**config.mk**
```make
export PLATFORM = ihp-sg13g2
export DESIGN_NAME = lpf_multi
export DESIGN_NICKNAME = d
export VERILOG_FILES = /design/src/rtl/lpf_pkg.sv /design/src/rtl/lpf_channel.sv /design/src/rtl/lpf_multi.sv
export SDC_FILE = /design/constraint.sdc
export NUM_CORES = 1
export LEC_CHECK = 0
export BUFFER_PORTS_ARGS = -buffer_cell sg13g2_buf_4
export CORE_MARGIN = 18
export CORE_UTILIZATION = 30
export DETAILED_ROUTE_END_ITERATION = 10
export PLACE_DENSITY = 0.44
export SYNTH_ARGS = -nofsm -noshare
export SYNTH_HDL_FRONTEND = slang
export SYNTH_HIERARCHICAL = 1
export SYNTH_SLANG_ARGS = --single-unit
```
**constraint.sdc**
```tcl
create_clock -name clk -period 3.4 [get_ports clk]
set_clock_uncertainty 0.15 [all_clocks]
set_input_delay 0.34 -clock clk [delete_from_list [all_inputs] [get_ports clk]]
set_output_delay 0.34 -clock clk [all_outputs]
set_load 0.005 [all_outputs]
```
**src/rtl/lpf_pkg.sv**
```systemverilog
// Shared definitions for the multi-channel averaging low-pass filter.
// Holds the mode encoding and the accumulator width helper.
package lpf_pkg;

  typedef enum logic {
    MODE_BLOCK   = 1'b0,
    MODE_SLIDING = 1'b1
  } lpf_mode_e;

  // One extra bit per doubling of the window keeps a full-window sum exact.
  function automatic int acc_width(input int width, input int log2_depth);
    return width + log2_depth;
  endfunction

endpackage

```
**src/rtl/lpf_channel.sv**
```systemverilog
// One channel of the averaging filter: block accumulator, circular window,
// running sum and the registered average. Sequencing comes from the top.
module lpf_channel
  import lpf_pkg::*;
#(
  parameter int WIDTH      = 16,
  parameter int LOG2_DEPTH = 3
) (
  input  logic                  clk,
  input  logic                  rst_n,
  input  logic                  flush,
  input  logic                  take,
  input  lpf_mode_e             mode,
  input  logic                  load,
  input  logic [LOG2_DEPTH-1:0] wr_ptr,
  input  logic [WIDTH-1:0]      sample,
  output logic [WIDTH-1:0]      avg
);

  localparam int ACC_WIDTH = acc_width(WIDTH, LOG2_DEPTH);
  localparam int DEPTH     = 1 << LOG2_DEPTH;

  logic signed [ACC_WIDTH-1:0] acc_q, acc_d;
  logic signed [ACC_WIDTH-1:0] sum_q, sum_d;
  logic        [WIDTH-1:0]     win_q [DEPTH];
  logic        [WIDTH-1:0]     win_d [DEPTH];
  logic        [WIDTH-1:0]     avg_q, avg_d;
  logic signed [ACC_WIDTH-1:0] sample_ext, oldest_ext, acc_new, sum_new;

  // NOTE: every always_comb output gets a default first, so no path can leave it unassigned and infer a latch.
  always_comb begin
    sample_ext = {{LOG2_DEPTH{sample[WIDTH-1]}}, sample};
    oldest_ext = {{LOG2_DEPTH{win_q[wr_ptr][WIDTH-1]}}, win_q[wr_ptr]};
    acc_new    = acc_q + sample_ext;
    sum_new    = sum_q + sample_ext - oldest_ext;

    acc_d = acc_q;
    sum_d = sum_q;
    win_d = win_q;
    avg_d = avg_q;

    if (flush) begin
      acc_d = '0;
      sum_d = '0;
      for (int i = 0; i < DEPTH; i++) win_d[i] = '0;
    end else if (take) begin
      if (mode == MODE_BLOCK) begin
        acc_d = load ? '0 : acc_new;
      end else begin
        sum_d         = sum_new;
        win_d[wr_ptr] = sample;
      end
      // Dropping the low LOG2_DEPTH bits equals sum >>> LOG2_DEPTH: floors toward -inf.
      if (load) begin
        avg_d = (mode == MODE_BLOCK) ? acc_new[ACC_WIDTH-1:LOG2_DEPTH]
                                     : sum_new[ACC_WIDTH-1:LOG2_DEPTH];
      end
    end
  end

  // NOTE: state registers use non-blocking assignments so every flop samples pre-edge values.
  always_ff @(posedge clk or negedge rst_n) begin
    if (!rst_n) begin
      acc_q <= '0;
      sum_q <= '0;
      avg_q <= '0;
      // NOTE: the window is reset because the running sum assumes zeroed entries during fill.
      for (int i = 0; i < DEPTH; i++) win_q[i] <= '0;
    end else begin
      acc_q <= acc_d;
      sum_q <= sum_d;
      avg_q <= avg_d;
      win_q <= win_d;
    end
  end

  assign avg = avg_q;

endmodule

```
**src/rtl/lpf_multi.sv**
```systemverilog
// Multi-channel averaging low-pass filter: block (decimating) or sliding-window
// mean per channel. This level owns the shared counters, mode and strobes.
module lpf_multi
  import lpf_pkg::*;
#(
  parameter int CHANNELS   = 3,
  parameter int WIDTH      = 16,
  parameter int LOG2_DEPTH = 3
) (
  input  logic                      clk,
  input  logic                      rst_n,
  input  logic                      mode,
  input  logic                      in_valid,
  input  logic [CHANNELS*WIDTH-1:0] data,
  output logic                      out_valid,
  output logic [CHANNELS*WIDTH-1:0] avg,
  output logic                      primed
);

  localparam logic [LOG2_DEPTH:0] FILL_FULL = {1'b1, {LOG2_DEPTH{1'b0}}};
  localparam logic [LOG2_DEPTH:0] FILL_LAST = FILL_FULL - 1'b1;

  logic [LOG2_DEPTH-1:0] cnt_q, cnt_d;
  logic [LOG2_DEPTH-1:0] wr_ptr_q, wr_ptr_d;
  logic [LOG2_DEPTH:0]   fill_q, fill_d;
  lpf_mode_e             mode_q, mode_d;
  logic                  armed_q, armed_d;
  logic                  primed_q, primed_d;
  logic                  out_valid_q, out_valid_d;

  lpf_mode_e mode_in, eff_mode;
  logic      flush, take, load;

  always_comb begin
    mode_in = lpf_mode_e'(mode);
    // Until the first post-reset edge mode_q has not sampled the pin yet.
    eff_mode = armed_q ? mode_q : mode_in;
    flush    = armed_q && (mode_in != mode_q);
    take     = in_valid && !flush;
    load     = (eff_mode == MODE_BLOCK) ? (take && (&cnt_q))
                                        : (take && (fill_q >= FILL_LAST));

    cnt_d       = cnt_q;
    wr_ptr_d    = wr_ptr_q;
    fill_d      = fill_q;
    mode_d      = mode_in;
    armed_d     = 1'b1;
    out_valid_d = load;
    primed_d    = primed_q | load;

    if (flush) begin
      cnt_d    = '0;
      wr_ptr_d = '0;
      fill_d   = '0;
      primed_d = 1'b0;
    end else if (take) begin
      if (eff_mode == MODE_BLOCK) begin
        cnt_d = cnt_q + 1'b1;  // DEPTH is a power of two, so this wraps to 0
      end else begin
        wr_ptr_d = wr_ptr_q + 1'b1;
        if (fill_q != FILL_FULL) fill_d = fill_q + 1'b1;
      end
    end
  end

  always_ff @(posedge clk or negedge rst_n) begin
    if (!rst_n) begin
      cnt_q       <= '0;
      wr_ptr_q    <= '0;
      fill_q      <= '0;
      mode_q      <= MODE_BLOCK;
      armed_q     <= 1'b0;
      primed_q    <= 1'b0;
      out_valid_q <= 1'b0;
    end else begin
      cnt_q       <= cnt_d;
      wr_ptr_q    <= wr_ptr_d;
      fill_q      <= fill_d;
      mode_q      <= mode_d;
      armed_q     <= armed_d;
      primed_q    <= primed_d;
      out_valid_q <= out_valid_d;
    end
  end

  // Channel 0 occupies the most significant slice of data and avg.
  for (genvar g = 0; g < CHANNELS; g++) begin : g_ch
    lpf_channel #(
      .WIDTH      (WIDTH),
      .LOG2_DEPTH (LOG2_DEPTH)
    ) u_ch (
      .clk    (clk),
      .rst_n  (rst_n),
      .flush  (flush),
      .take   (take),
      .mode   (eff_mode),
      .load   (load),
      .wr_ptr (wr_ptr_q),
      .sample (data[(CHANNELS-1-g)*WIDTH +: WIDTH]),
      .avg    (avg[(CHANNELS-1-g)*WIDTH +: WIDTH])
    );
  end

  assign out_valid = out_valid_q;
  assign primed    = primed_q;

endmodule

```
**ihp-sg13g2_excerpts/config.mk**
```make
# Some lines of ihp-sg13g2/config.mk
# A value set with ?= is a default, which the design's own settings replace.
export DONT_USE_CELLS += \
sg13g2_lgcp_1 \
sg13g2_sighold \
sg13g2_slgcp_1 \
sg13g2_dfrbp_2
export IO_PLACER_V ?= Metal2
export IO_PLACER_H ?= Metal3
export MIN_ROUTING_LAYER    ?= Metal2
export MAX_ROUTING_LAYER    ?= Metal5
```
**ihp-sg13g2_excerpts/tech.lef**
```lef
# Some lines of ihp-sg13g2/lef/sg13g2_tech.lef
LAYER Metal1
  TYPE ROUTING ;
  DIRECTION HORIZONTAL ;
  PITCH 0.42 ;
  WIDTH 0.16 ;
END Metal1
LAYER Metal2
  TYPE ROUTING ;
  DIRECTION VERTICAL ;
  PITCH 0.48 ;
  WIDTH 0.20 ;
END Metal2
LAYER Metal3
  TYPE ROUTING ;
  DIRECTION HORIZONTAL ;
  PITCH 0.42 ;
  WIDTH 0.20 ;
END Metal3
LAYER Metal4
  TYPE ROUTING ;
  DIRECTION VERTICAL ;
  PITCH 0.48 ;
  WIDTH 0.20 ;
END Metal4
LAYER Metal5
  TYPE ROUTING ;
  DIRECTION HORIZONTAL ;
  PITCH 0.42 ;
  WIDTH 0.20 ;
END Metal5
# Some lines of ihp-sg13g2/lef/sg13g2_stdcell.lef
SITE CoreSite
  CLASS CORE ;
  SIZE 0.48 BY 3.78 ;
END CoreSite
```
**ihp-sg13g2_excerpts/setRC.tcl**
```tcl
# Some lines of ihp-sg13g2/setRC.tcl
# Resistance in kohm and capacitance in pF, per um of wire. Final timing uses extracted values instead.
set_layer_rc -layer Metal2 -resistance 2.53519E-03 -capacitance 1.69121E-04
set_layer_rc -layer Metal3 -resistance 1.54329E-03 -capacitance 1.82832E-04
set_layer_rc -layer Metal4 -resistance 6.31424E-04 -capacitance 1.66454E-04
set_layer_rc -layer Metal5 -resistance 6.84051E-04 -capacitance 8.57431E-05
set_wire_rc -signal -resistance 2.07259E-03 -capacitance 1.73072E-04
set_wire_rc -clock -resistance 2.48603E-03 -capacitance 1.44812E-04
```
**ihp-sg13g2_excerpts/cells.lib**
```liberty
/* Excerpt of the cell library that the flow read, with its values unchanged. Cells: for some kinds
   of gate, the type with the most instances after synthesis of the first run. Some cells of the
   worst setup path after layout of the first run are included. Delay tables are given for some arcs
   of that path, cut to the rows and columns near its slews and loads. Of an arc's conditions, only
   those that set its delay on the path are kept. The other tables are samples, cut to their first
   index points. Everything else is left out. */
/* ihp-sg13g2/lib/sg13g2_stdcell_typ_1p20V_25C.lib */
library (sg13g2_stdcell_typ_1p20V_25C) {
  delay_model : table_lookup;
  capacitive_load_unit (1,pf);
  leakage_power_unit : "1pW";
  time_unit : "1ns";
  voltage_unit : "1V";
  nom_temperature : 25;
  nom_voltage : 1.2;
  operating_conditions (sg13g2_stdcell_typ_1p20V_25C) {
    process : 1;
    temperature : 25;
    voltage : 1.2;
  }
  power_lut_template (POWER_7x7ds1) {
    variable_1 : input_transition_time;
    variable_2 : total_output_net_capacitance;
  }
  lu_table_template (TIMING_DELAY_7x7ds1) {
    variable_1 : input_net_transition;
    variable_2 : total_output_net_capacitance;
  }
  power_lut_template (passive_POWER_7x1ds1) {
    variable_1 : input_transition_time;
  }
  cell (sg13g2_a21oi_1) {
    area : 9.072;
    cell_leakage_power : 114.477;
    pin (Y) {
      direction : "output";
      function : "!((A1*A2)+B1)";
    }
    pin (A1) {
      direction : "input";
      capacitance : 0.00301392;
    }
    pin (A2) {
      direction : "input";
      capacitance : 0.00304949;
    }
    pin (B1) {
      direction : "input";
      capacitance : 0.00287829;
    }
  }
  cell (sg13g2_a221oi_1) {
    area : 14.5152;
    pin (Y) {
      direction : "output";
      function : "!((A1*A2)+(B1*B2)+C1)";
      timing () {
        related_pin : "A1";
        timing_sense : negative_unate;
        timing_type : combinational;
        when : "(A2 * B1 * !B2 * !C1)";
        cell_rise (TIMING_DELAY_7x7ds1) {
          index_1 ("0.0186, 0.0966");
          index_2 ("0.001, 0.0234");
          values ( \
            "0.10679, 0.30735", \
            "0.135137, 0.3378" \
          );
        }
      }
    }
    pin (A1) {
      direction : "input";
      capacitance : 0.00296655;
    }
    pin (A2) {
      direction : "input";
      capacitance : 0.00300247;
    }
    pin (B1) {
      direction : "input";
      capacitance : 0.00292453;
    }
    pin (B2) {
      direction : "input";
      capacitance : 0.00302059;
    }
    pin (C1) {
      direction : "input";
      capacitance : 0.0028559;
    }
  }
  cell (sg13g2_dfrbpq_1) {
    area : 48.9888;
    cell_leakage_power : 510.516;
    pin (Q) {
      direction : "output";
      function : "IQ";
    }
    pin (CLK) {
      direction : "input";
      capacitance : 0.00276968;
      internal_power () {
        rise_power (passive_POWER_7x1ds1) {
          index_1 ("0.0186, 0.0966, 0.174");
          values ( \
            "0.0110468, 0.0106605, 0.0106869" \
          );
        }
      }
    }
    pin (D) {
      direction : "input";
      capacitance : 0.00141962;
    }
    pin (RESET_B) {
      direction : "input";
      capacitance : 0.00508666;
    }
    ff (IQ,IQN) {
      clear : "RESET_B'";
      clocked_on : "CLK";
      next_state : "D";
    }
  }
  cell (sg13g2_dfrbpq_2) {
    area : 50.8032;
    pin (Q) {
      direction : "output";
      function : "IQ";
      timing () {
        related_pin : "CLK";
        timing_sense : non_unate;
        timing_type : rising_edge;
        cell_rise (TIMING_DELAY_7x7ds1) {
          index_1 ("0.0186, 0.0966");
          index_2 ("0.001, 0.0468");
          values ( \
            "0.167479, 0.239245", \
            "0.205028, 0.276785" \
          );
        }
      }
    }
    pin (CLK) {
      direction : "input";
      capacitance : 0.00277906;
    }
    pin (D) {
      direction : "input";
      capacitance : 0.00142328;
    }
    pin (RESET_B) {
      direction : "input";
      capacitance : 0.00513072;
    }
    ff (IQ,IQN) {
      clear : "RESET_B'";
      clocked_on : "CLK";
      next_state : "D";
    }
  }
  cell (sg13g2_mux4_1) {
    area : 38.1024;
    pin (X) {
      direction : "output";
      function : "(A0*(!S0*!S1))+(A1*(S0*!S1))+(A2*(!S0*S1))+(A3*(S0*S1))";
      timing () {
        related_pin : "A2";
        timing_sense : positive_unate;
        timing_type : combinational;
        cell_fall (TIMING_DELAY_7x7ds1) {
          index_1 ("0.0186, 0.0966, 0.174");
          index_2 ("0.0234, 0.039, 0.0648");
          values ( \
            "0.250933, 0.290518, 0.351305", \
            "0.282889, 0.322916, 0.383259", \
            "0.308401, 0.348543, 0.40936" \
          );
        }
      }
    }
    pin (A0) {
      direction : "input";
      capacitance : 0.0027824;
    }
    pin (A1) {
      direction : "input";
      capacitance : 0.00275974;
    }
    pin (A2) {
      direction : "input";
      capacitance : 0.00278105;
    }
    pin (A3) {
      direction : "input";
      capacitance : 0.00284281;
    }
    pin (S0) {
      direction : "input";
      capacitance : 0.00824878;
    }
    pin (S1) {
      direction : "input";
      capacitance : 0.00501805;
    }
  }
  cell (sg13g2_nand2_1) {
    area : 7.2576;
    cell_leakage_power : 81.2456;
    pin (Y) {
      direction : "output";
      function : "!(A*B)";
      timing () {
        related_pin : "B";
        timing_sense : negative_unate;
        timing_type : combinational;
        cell_fall (TIMING_DELAY_7x7ds1) {
          index_1 ("0.174, 0.3294");
          index_2 ("0.001, 0.0234");
          values ( \
            "0.0739712, 0.196359", \
            "0.0923331, 0.247586" \
          );
        }
      }
      internal_power () {
        related_pin : "B";
        rise_power (POWER_7x7ds1) {
          index_1 ("0.0186, 0.0966, 0.174");
          index_2 ("0.001, 0.0234, 0.039");
          values ( \
            "0.00191815, 0.00206323, 0.00203896", \
            "0.00176814, 0.00192937, 0.00193448", \
            "0.00188254, 0.00186873, 0.00190522" \
          );
        }
      }
    }
    pin (A) {
      direction : "input";
      capacitance : 0.00288593;
    }
    pin (B) {
      direction : "input";
      capacitance : 0.00297812;
    }
  }
}
```
-- The excerpt's cells in the synthesized netlist of the first run
- cells by type (cell type ; count ; area (um2)):
    nand2_1 ; 1063 ; 7714.8
    a21oi_1 ; 563 ; 5107.5
    dfrbpq_1 ; 560 ; 27433.7
    a221oi_1 ; 63 ; 914.5
    mux4_1 ; 55 ; 2095.6
    other types (39) ; 2230 ; 22819.1
    all cells ; 4534 ; 66085.2

-- Worst setup path after layout of the first run, arc by arc
With extracted wires. A load is pins plus wire; the timer also models wire resistance, so a delay can differ from the table's value at that load.
- path kind: flip-flop to flip-flop
- clock arrival at the launching flip-flop: 0.3495 ns
- arcs (cell type ; pins ; transitions ; input wire delay (ns) ; input transition (ns) ; output load (pF) ; cell delay (ns) ; arrival at the output (ns)):
    dfrbpq_2 ; CLK to Q ; rise to rise ; 0.0000 ; 0.0243 ; 0.0242 ; 0.2065 ; 0.5560
    buf_1 ; A to X ; rise to rise ; 0.0001 ; 0.0608 ; 0.0612 ; 0.2380 ; 0.7941
    buf_2 ; A to X ; rise to rise ; 0.0002 ; 0.2531 ; 0.0470 ; 0.2103 ; 1.0046
    mux2_1 ; S to X ; rise to fall ; 0.0003 ; 0.1044 ; 0.0045 ; 0.1844 ; 1.1893
    mux4_1 ; A2 to X ; fall to fall ; 0.0000 ; 0.0389 ; 0.0373 ; 0.2940 ; 1.4834
    o21ai_1 ; A1 to Y ; fall to rise ; 0.0011 ; 0.1391 ; 0.0113 ; 0.1818 ; 1.6662
    a21oi_1 ; A1 to Y ; rise to fall ; 0.0001 ; 0.1484 ; 0.0084 ; 0.1202 ; 1.7865
    or4_1 ; C to X ; fall to fall ; 0.0001 ; 0.0852 ; 0.0134 ; 0.2362 ; 2.0227
    a221oi_1 ; A1 to Y ; fall to rise ; 0.0002 ; 0.0749 ; 0.0068 ; 0.1799 ; 2.2028
    buf_1 ; A to X ; rise to rise ; 0.0001 ; 0.1516 ; 0.0251 ; 0.1692 ; 2.3722
    nand3_1 ; A to Y ; rise to fall ; 0.0004 ; 0.1092 ; 0.0100 ; 0.1326 ; 2.5051
    buf_1 ; A to X ; fall to fall ; 0.0001 ; 0.1225 ; 0.0084 ; 0.1110 ; 2.6162
    a21o_1 ; A1 to X ; fall to fall ; 0.0000 ; 0.0376 ; 0.0126 ; 0.1321 ; 2.7484
    a21oi_2 ; A2 to Y ; fall to rise ; 0.0002 ; 0.0545 ; 0.0133 ; 0.1005 ; 2.8491
    nor4_1 ; B to Y ; rise to fall ; 0.0002 ; 0.0855 ; 0.0037 ; 0.0661 ; 2.9154
    a221oi_1 ; C1 to Y ; fall to rise ; 0.0000 ; 0.0641 ; 0.0114 ; 0.1560 ; 3.0714
    nand2_1 ; B to Y ; rise to fall ; 0.0002 ; 0.2055 ; 0.0047 ; 0.0989 ; 3.1705
    a21oi_1 ; A2 to Y ; fall to rise ; 0.0000 ; 0.0726 ; 0.0040 ; 0.0926 ; 3.2631
- arrival: 3.2631 ns
- required time: 3.4723 ns
- slack: 0.2091 ns

==> qor.txt, run 1 <==
Die W = 505 um
Placed Instances = 4,847
Top cells by area, synth = dfrbpq_1 42%, nand2_1 12%, a21oi_1 7.7%
Vias in the first global route = 33,200
Placed instance area = 68,700 um^2
Max Cap Viol = 0
Synth top area share = 0.415
Max-fanout violation count = 1
Final min period = 3.19 ns
Sink Count = 560
Worst slew pin tran = 0.440 ns
CP arrival = 3.26 ns
Core footprint = 218,000 um^2
Crit-path max FO = 8
Clk Latency, worst-skew pair = 0.35 ns
Synthesized area per cell = 14.6 um^2
Mean routed wirelength per cell = 33.5 um
Initial antenna violation count = 0
Worst VDD drop = 12.9 mV
Synth cell types = 44
Largest net degree at the start of global routing = 17
Synthesized cell area = 66,100 um^2
Worst-path clk slew = 0.03 ns
Worst slack, placed = -0.0470 ns
Fin. max-slew vios = 0
CTS tree = done
Clock Path Buffers = 3
Num CTS Buffers = 87
Metal4 wire length = 2650 um
Synth area leader = dfrbpq_1
Final non-filler cell total = 4,961
Num rows = 123
Crit. End Element = flop
Slack of the critical path = 0.209 ns
Tapcells = 0
WL Metal2 = 84,300 um
Leak = 9370 nW
Syn Nets = 4,586
Vias = 32,300
Nets = 5,005
Reg2Reg Setup Slack = 0.21 ns
Antenna Diode Count = 0
Failing checks = fanout limit
Setup violations, final = 0
Final Hold Fails = 0
Design area = 73,400 um^2
Die H = 505 um
Fmax = 0.313 GHz
Final GP Congestion = 0.476
Worst Path Required = 3.47 ns
Reg area = 27,400 um^2
Top-Level Pins = 102
Final HPWL DP = 127,000 um
Final period utilization = 0.938
Full die area = 255,000 um^2
Power density cells = 341 nW/um^2
Critical path class = reg2reg
Nature of the critical path startpoint = flop
DR WL Metal3 = 79,300 um
Hold Path Class = in2async
Syn-to-layout area delta = 11.0%
Area of the multi-input gates = 34,300 um^2
Iteration-0 DRC Markers = 1,433
Pwr Total = 25.0 mW
Seq/Total Area, Yosys = 0.415
Vias per cell = 6.50
Primary FF master, synth = dfrbpq_1
Synth Instances = 4,534
Layout cell share with drive strength beyond 1 = 0.0623
Count of input and output buffers = 101
Clock Tree Root = buf_16
Slew HR = 0.824
DRC = 0
Synth Warn # = 6
WL final = 166,000 um
Hold slack = 0.125 ns
Global route overflow = 0
Number of fillers in the final layout = 14,300
GRT Util Overall = 0.0827
Global-route wire length before repair = 248,000 um
H-tree lvl count = 4
Post-DRT Antenna Nets = 0
Status = finished with violations
Initial Util = 0.303
Synthesized flop and latch total = 560
TritonRoute pass-1 iters = 7
[worst max-delay path, stage by stage, from the launching register on]
cell and delay (ns):
dfrbpq_2 0.21, buf_1 0.24, buf_2 0.21, mux2_1 0.18, mux4_1 0.29, o21ai_1 0.18, a21oi_1 0.12, or4_1 0.24
a221oi_1 0.18, buf_1 0.17, nand3_1 0.13, buf_1 0.11, a21o_1 0.13, a21oi_2 0.10, nor4_1 0.07, a221oi_1 0.16
nand2_1 0.10, a21oi_1 0.09
[cell families (layout without fill, tap and decap cells)]
group	count (synthesis)	after routing	share of synthesized area
AO/OA/AOI/OAI	1030	1030	0.152
other	1	1	0.000110
flip-flops	560	560	0.415
AND/OR/NAND/NOR	1956	1956	0.240
multiplexers	184	184	0.0671
buffers and inverters	532	959	0.0661
XOR/XNOR	271	271	0.0595
[synth_stat cells (22+ instances only)]
cell	number
nor2b_1	71
buf_2	28
nand3b_1	22
dfrbpq_1	560
nand4_1	28
a22oi_1	65
buf_1	355
inv_1	107
xnor2_1	194
nor3_1	65
nor4_1	22
o21ai_1	271
or2_1	56
mux4_1	55
xor2_1	77
nand3_1	74
nor2_1	290
a21oi_1	563
nand2b_1	60
nand2_1	1063
a221oi_1	63
a21o_1	58
and2_1	120
mux2_1	129
and3_1	26
[cell usage in the layout (no fill, tap or decap), types with 10 or more instances in the layout]
cell type,count
nand2_1,1062
and4_1,11
buf_16,97
xnor2_1,194
nand3b_1,22
mux2_1,129
dfrbpq_1,558
nand4_1,28
o21ai_1,271
buf_1,572
nor2_1,289
or4_1,10
buf_2,53
inv_1,107
and3_1,26
a21o_1,58
mux4_1,55
nor2b_1,71
buf_8,13
nand2b_1,60
a221oi_1,63
a21oi_1,563
nand3_1,74
xor2_1,77
or2_1,56
buf_4,112
a22oi_1,65
or3_1,21
nor3_1,65
nor4_1,21
and2_1,120
[timing repair]
| action | 4_1_cts | 5_1_grt |
|---|---|---|
| resized for setup | 1 | 19 |
| endpoints found under the hold margin | 5 | 0 |
| hold buffers | 3 | 0 |
| setup endpoints to repair | 9 | 55 |
| pin swaps | 0 | 16 |
| setup buffers | 0 | 14 |
[metrics by stage]
step / utilization / TNS, ns
after global placement: 0.315 / 0
final: 0.336 / 0
after floorplan: - / 0
after global routing: 0.336 / -0.00912
after CTS: 0.336 / 0
after detailed placement: 0.315 / -0.167
[state kept, by name, summed over array words and instances, names as in the netlist]
signal,flops
armed_q,1
cnt_q,3
fill_q,4
g_ch.u_ch/acc_q,57
g_ch.u_ch/avg,48
g_ch.u_ch/sum_q,57
g_ch.u_ch/win_q,384
mode_q,1
out_valid,1
primed,1
wr_ptr_q,3
[area by class of cell]
class                   instances  area share
clock buffers                  97      0.0600
inverters                     109     0.00814
multi-input cells            3441       0.468
flip-flops and latches        560       0.374
tie cells                       1   0.0000989
repair buffers                753      0.0902
[power by group]
part           switching [mW]  internal [mW]  total (mW)
registers               0.496           9.98        10.5
logic                    4.62           3.56        8.19
clock network            2.23           4.14        6.38
[layer usage]
| layer | vias up | share of wire | track usage |
|---|---|---|---|
| Metal5 | - | 0 | 0 |
| Metal3 | 407 | 0.48 | 0.144 |
| Metal4 | 0 | 0.016 | 0.000339 |
| Metal2 | 15300 | 0.51 | 0.191 |
| Metal1 | 16600 | - | - |
[worst paths after layout]
check	from	to	cells past startpoint
setup / recovery	wr_ptr_q[0]	g_ch[0].u_ch/sum_q[18]	17
hold / removal	rst_n	g_ch[2].u_ch/acc_q[14]	1
setup reg to reg	wr_ptr_q[0]	g_ch[0].u_ch/sum_q[18]	17
hold reg to reg	g_ch[1].u_ch/avg[15]	g_ch[1].u_ch/avg[15]	2
max in group asynchronous	rst_n	g_ch[2].u_ch/win_q[58]	5
min in group clk	data[2]	g_ch[2].u_ch/acc_q[2]	4
No activity file was read; power rests on OpenSTA's default activity.
==> inputs of run 2 (changes only) <==
--- a/config.mk
+++ b/config.mk
@@ -6,10 +6,12 @@
 export NUM_CORES = 1
 export LEC_CHECK = 0
 export BUFFER_PORTS_ARGS = -buffer_cell sg13g2_buf_4
+export CORE_ASPECT_RATIO = 0.8
 export CORE_MARGIN = 18
 export CORE_UTILIZATION = 30
 export DETAILED_ROUTE_END_ITERATION = 10
 export PLACE_DENSITY = 0.44
+export SLEW_MARGIN = 15
 export SYNTH_ARGS = -nofsm -noshare
 export SYNTH_HDL_FRONTEND = slang
 export SYNTH_HIERARCHICAL = 1
==> qor.txt, run 2 (synthesis gave the netlist of run 1 again) <==
Fin util = 0.336
Clock Tree Root = buf_16
Hold_sp = data[5]
Pwr Total = 25.1 mW
Most frequent cells in the layout = 1,063 x nand2_1, 561 x a21oi_1, 560 x dfrbpq_1
Initial antenna violation count = 0
Reg2Reg Setup Slack = 0.17 ns
Hold Path Class = in2reg
Final GP Congestion = 0.449
DR WL Metal3 = 86,000 um
Internal = 17.7 mW
P_sw = 7.39 mW
WL Metal2 = 79,800 um
Slack of the critical path = 0.175 ns
Crit-path max FO = 8
Placed instance area = 68,300 um^2
Final HPWL DP = 129,000 um
Antenna Diode Count = 0
Largest net degree at the start of global routing = 17
Final min period = 3.23 ns
Hold Path Stages = 3
Endpoint, Worst Hold = g_ch[2].u_ch/win_q[21]
Worst R2R End = g_ch[2].u_ch/avg[1]
Mean routed wirelength per cell = 34.1 um
Layout cell share with drive strength beyond 1 = 0.0642
Nets = 4,981
WL final = 168,000 um
Hold slack = 0.0878 ns
GRT Util Overall = 0.0840
Num rows = 110
Fmax = 0.310 GHz
Largest regs = g_ch.u_ch/win_q x384, g_ch.u_ch/acc_q x57, g_ch.u_ch/sum_q x57
CTS tree = done
Nature of the critical path startpoint = flop
Slew HR = 0.744
Crit. End Element = flop
Iteration-0 DRC Markers = 1,436
Worst-path clk slew = 0.02 ns
CP max stage cell = mux4_1
Vias in the first global route = 33,800
Max-fanout violation count = 1
Fin. max-slew vios = 0
Tapcells = 0
Clock Path Buffers = 3
TritonRoute pass-1 iters = 5
Vias = 32,300
Design area = 73,100 um^2
H-tree lvl count = 4
Die H = 456 um
CP Buf/Inv Count = 16
Syn-to-layout area delta = 10.7%
Metal4 wire length = 2400 um
Clk Latency, worst-skew pair = 0.36 ns
Critical path class = reg2reg
Count of input and output buffers = 101
Crit path max-delay family = buffers and inverters
RSZ-0062 raised after global routing = yes
Reg2Reg Launch Point = wr_ptr_q[0]
Worst stage delay on the critical path = 0.26 ns
Cell mode on critical path = buf_1
Num CTS Buffers = 88
Max Cap Viol = 0
Clock group share of total power = 0.257
Comb pwr share = 0.326
Global route overflow = 0
Initial Util = 0.303
Sink Count = 560
Setup violations, final = 0
Flop pwr share = 0.418
Power density cells = 343 nW/um^2
CP arrival = 3.30 ns
Full die area = 256,000 um^2
Top-Level Pins = 102
Final period utilization = 0.949
Core footprint = 218,000 um^2
R2R cell count = 26
Largest reg by FF count = g_ch.u_ch/win_q
Vias per cell = 6.53
Failing checks = fanout limit
Status = finished with violations
Leak = 9350 nW
Final Hold Fails = 0
Largest register FFs = 384
Worst slew pin tran = 0.643 ns
DR top layer = Metal5
Worst slack, placed = 0.0539 ns
Worst VDD drop = 15.6 mV
Post-DRT Antenna Nets = 0
Worst Path Required = 3.47 ns
Commonest non-fill, non-tap cell in the layout = nand2_1
Global-route wire length before repair = 252,000 um
Sw Share = 0.295
Die W = 561 um
DRC = 0
[run 2: repair_timing]
action,in CTS,in global routing
hold buffers,3,0
endpoints found under the hold margin,7,0
endpoints found under the setup margin,0,53
setup buffers,0,33
resized for setup,0,27
[run 2: worst max path at each step]
stage	startpoint	to	slack, ns	cells past startpoint
floorplan	wr_ptr_q[0]	g_ch[2].u_ch/sum_q[16]	0.44	16
global placement	wr_ptr_q[0]	g_ch[1].u_ch/avg[13]	0.1	17
detailed placement	wr_ptr_q[1]	g_ch[2].u_ch/sum_q[16]	0.05	15
CTS	wr_ptr_q[1]	g_ch[2].u_ch/sum_q[16]	0.009	15
global route	wr_ptr_q[0]	g_ch[2].u_ch/avg[1]	-0.03	26
finish	wr_ptr_q[0]	g_ch[2].u_ch/avg[1]	0.17	26
[run 2: power groups by stage]
| stage | clock network [mW] | registers (mW) | logic, mW |
|---|---|---|---|
| 2_1_floorplan | 0 | 10.3 | 6.23 |
| 4_1_cts | 6.49 | 10.5 | 8.02 |
| 3_5_place_dp | 0 | 10.5 | 7.98 |
| 3_3_place_gp | 0 | 10.5 | 7.99 |
| 5_1_grt | 6.76 | 10.5 | 9.05 |
| 6_report | 6.44 | 10.5 | 8.15 |
[run 2: per-layer routing]
layer | track usage | vias up
Metal1 | - | 16500
Metal2 | 0.178 | 15300
Metal3 | 0.159 | 393
Metal4 | 0.000304 | 2
Metal5 | 0 | -
[run 2: final cells by class]
class / instances / area, um^2
multi-input combinational: 3441 / 34300
clock buffer: 98 / 4450
timing repair buffer: 728 / 6320
sequential: 560 / 27400
inverter: 109 / 599
clock inverter: 2 / 10.9
tie: 1 / 7.26
fill: 14400 / 145000
[run 2: stage by stage]
stage          std cells  setup TNS (ns)
2_1_floorplan       4534               0
3_3_place_gp        4803               0
3_5_place_dp        4803               0
4_1_cts             4906               0
5_1_grt             4939          -0.102
6_report            4939               0
[run 2: tightest hold or removal path: cells and delay by family]
family                 cells  cell delay (ns)
and+or+nand+nor            1             0.05
buffers and inverters      1             0.10
AOI/OAI and AO/OA          1             0.05
==> inputs of run 3 (changes only) <==
--- a/config.mk
+++ b/config.mk
@@ -10,7 +10,9 @@
 export CORE_MARGIN = 18
 export CORE_UTILIZATION = 30
 export DETAILED_ROUTE_END_ITERATION = 10
+export GPL_ROUTABILITY_DRIVEN = 0
 export PLACE_DENSITY = 0.44
+export SETUP_SLACK_MARGIN = 0.5
 export SLEW_MARGIN = 15
 export SYNTH_ARGS = -nofsm -noshare
 export SYNTH_HDL_FRONTEND = slang
==> qor.txt, run 3 (synthesis gave the netlist of run 1 again) <==
Reg2Reg Launch Point = wr_ptr_q[0]
Max-fanout violation count = 1
Largest net degree at the start of global routing = 17
Final Hold Fails = 0
Number of fillers in the final layout = 14,300
Clock Path Buffers = 3
Worst-path clk slew = 0.03 ns
Initial antenna violation count = 0
Core footprint = 218,000 um^2
Reg2Reg Setup Slack = 0.17 ns
Final min period = 3.23 ns
Antenna Diode Count = 0
Nets = 5,129
Most frequent cells in the layout = 1,055 x nand2_1, 627 x buf_1, 557 x dfrbpq_1
WL final = 171,000 um
Fin util = 0.345
Hold_sp = data[33]
RSZ-0062 raised after global routing = yes
Full die area = 256,000 um^2
Slack of the critical path = 0.173 ns
Design area = 75,300 um^2
Die W = 561 um
Top-Level Pins = 102
Pwr Total = 26.1 mW
Placed instance area = 68,200 um^2
Num rows = 110
Worst stage delay on the critical path = 0.22 ns
Placed Instances = 4,797
DRC = 0
Vias in the first global route = 34,400
Status = finished with violations
Worst slew pin tran = 0.629 ns
Worst R2R End = g_ch[1].u_ch/sum_q[2]
Initial Util = 0.303
CTS tree = done
Fmax = 0.310 GHz
Leak = 9270 nW
Max Cap Viol = 0
Final period utilization = 0.949
Endpoint, Worst Hold = g_ch[0].u_ch/acc_q[1]
Count of input and output buffers = 101
CP arrival = 3.31 ns
Crit. End Element = flop
Slew HR = 0.749
Final non-filler cell total = 5,086
R2R cell count = 32
Global-route wire length before repair = 257,000 um
Hold Path Stages = 4
Hold Path Class = in2reg
Final HPWL DP = 130,000 um
CP max stage cell = mux4_1
Die H = 456 um
Sink Count = 560
Crit-path max FO = 8
Cell mode on critical path = buf_1
TritonRoute pass-1 iters = 5
H-tree lvl count = 4
Nature of the critical path startpoint = flop
Num CTS Buffers = 88
Vias per cell = 6.46
Worst Path Required = 3.48 ns
Power density cells = 346 nW/um^2
Commonest non-fill, non-tap cell in the layout = nand2_1
Iteration-0 DRC Markers = 1,608
Tapcells = 0
Mean routed wirelength per cell = 33.6 um
Worst VDD drop = 18.2 mV
Worst slack, placed = 0.00102 ns
Vias = 32,900
Clk Latency, worst-skew pair = 0.36 ns
Global route overflow = 0
Critical path class = reg2reg
Clock Tree Root = buf_16
Largest reg by FF count = g_ch.u_ch/win_q
Largest register FFs = 384
Layout cell share with drive strength beyond 1 = 0.0906
Fin. max-slew vios = 0
Hold slack = 0.124 ns
Setup violations, final = 0
Syn-to-layout area delta = 13.9%
Post-DRT Antenna Nets = 0
GRT Util Overall = 0.0853
Failing checks = fanout limit
Total Neg Setup Slack = 0 ns
Largest regs = g_ch.u_ch/win_q x384, g_ch.u_ch/acc_q x57, g_ch.u_ch/sum_q x57
[run 3: layout make-up]
cell class | instances | area (um^2) | share of cell area
clock inverter | 1 | 7.26 | 0.0000964
timing repair buffer | 876 | 8070 | 0.107
clock buffer | 98 | 4450 | 0.0591
multi-input combinational | 3441 | 34700 | 0.461
tie | 1 | 7.26 | 0.0000964
sequential | 560 | 27400 | 0.365
inverter | 109 | 602 | 0.00800
[run 3: power by group]
group	total (mW)	switching (mW)	internal, mW
combinational	9.16	4.98	4.18
sequential	10.5	0.505	9.98
clock	6.43	2.23	4.19
total	26.1	7.72	18.3
[run 3: worst max path at each step]
stage	startpoint	end	slack, ns
after floorplan	wr_ptr_q[2]	g_ch[2].u_ch/sum_q[16]	0.53
after global placement	wr_ptr_q[1]	g_ch[2].u_ch/sum_q[16]	0.11
after detailed placement	wr_ptr_q[1]	g_ch[2].u_ch/avg[13]	0.001
after CTS	wr_ptr_q[0]	g_ch[2].u_ch/sum_q[16]	0.26
after global routing	wr_ptr_q[0]	g_ch[1].u_ch/sum_q[2]	-0.02
final	wr_ptr_q[0]	g_ch[1].u_ch/sum_q[2]	0.17
[run 3: critical path, delay by kind of cell (launching register included)]
family        cells  cell delay [ns]
mux               1             0.22
simple gates      4             0.35
xor+xnor          4             0.52
flops             1             0.19
buf+inv          23             1.66
[run 3: timing repair]
action,CTS,global route
hold buffers,2,0
endpoints found under the setup margin,78,92
endpoints found under the hold margin,4,0
pin swaps,116,106
gates resized for setup,117,81
cloned,0,0
setup buffers,134,54
[run 3: layer usage]
| layer | global-route usage | wire [um] |
|---|---|---|
| Metal5 | 0 | 19 |
| Metal4 | 0.0000639 | 2130 |
| Metal3 | 0.158 | 86100 |
| Metal2 | 0.185 | 82700 |
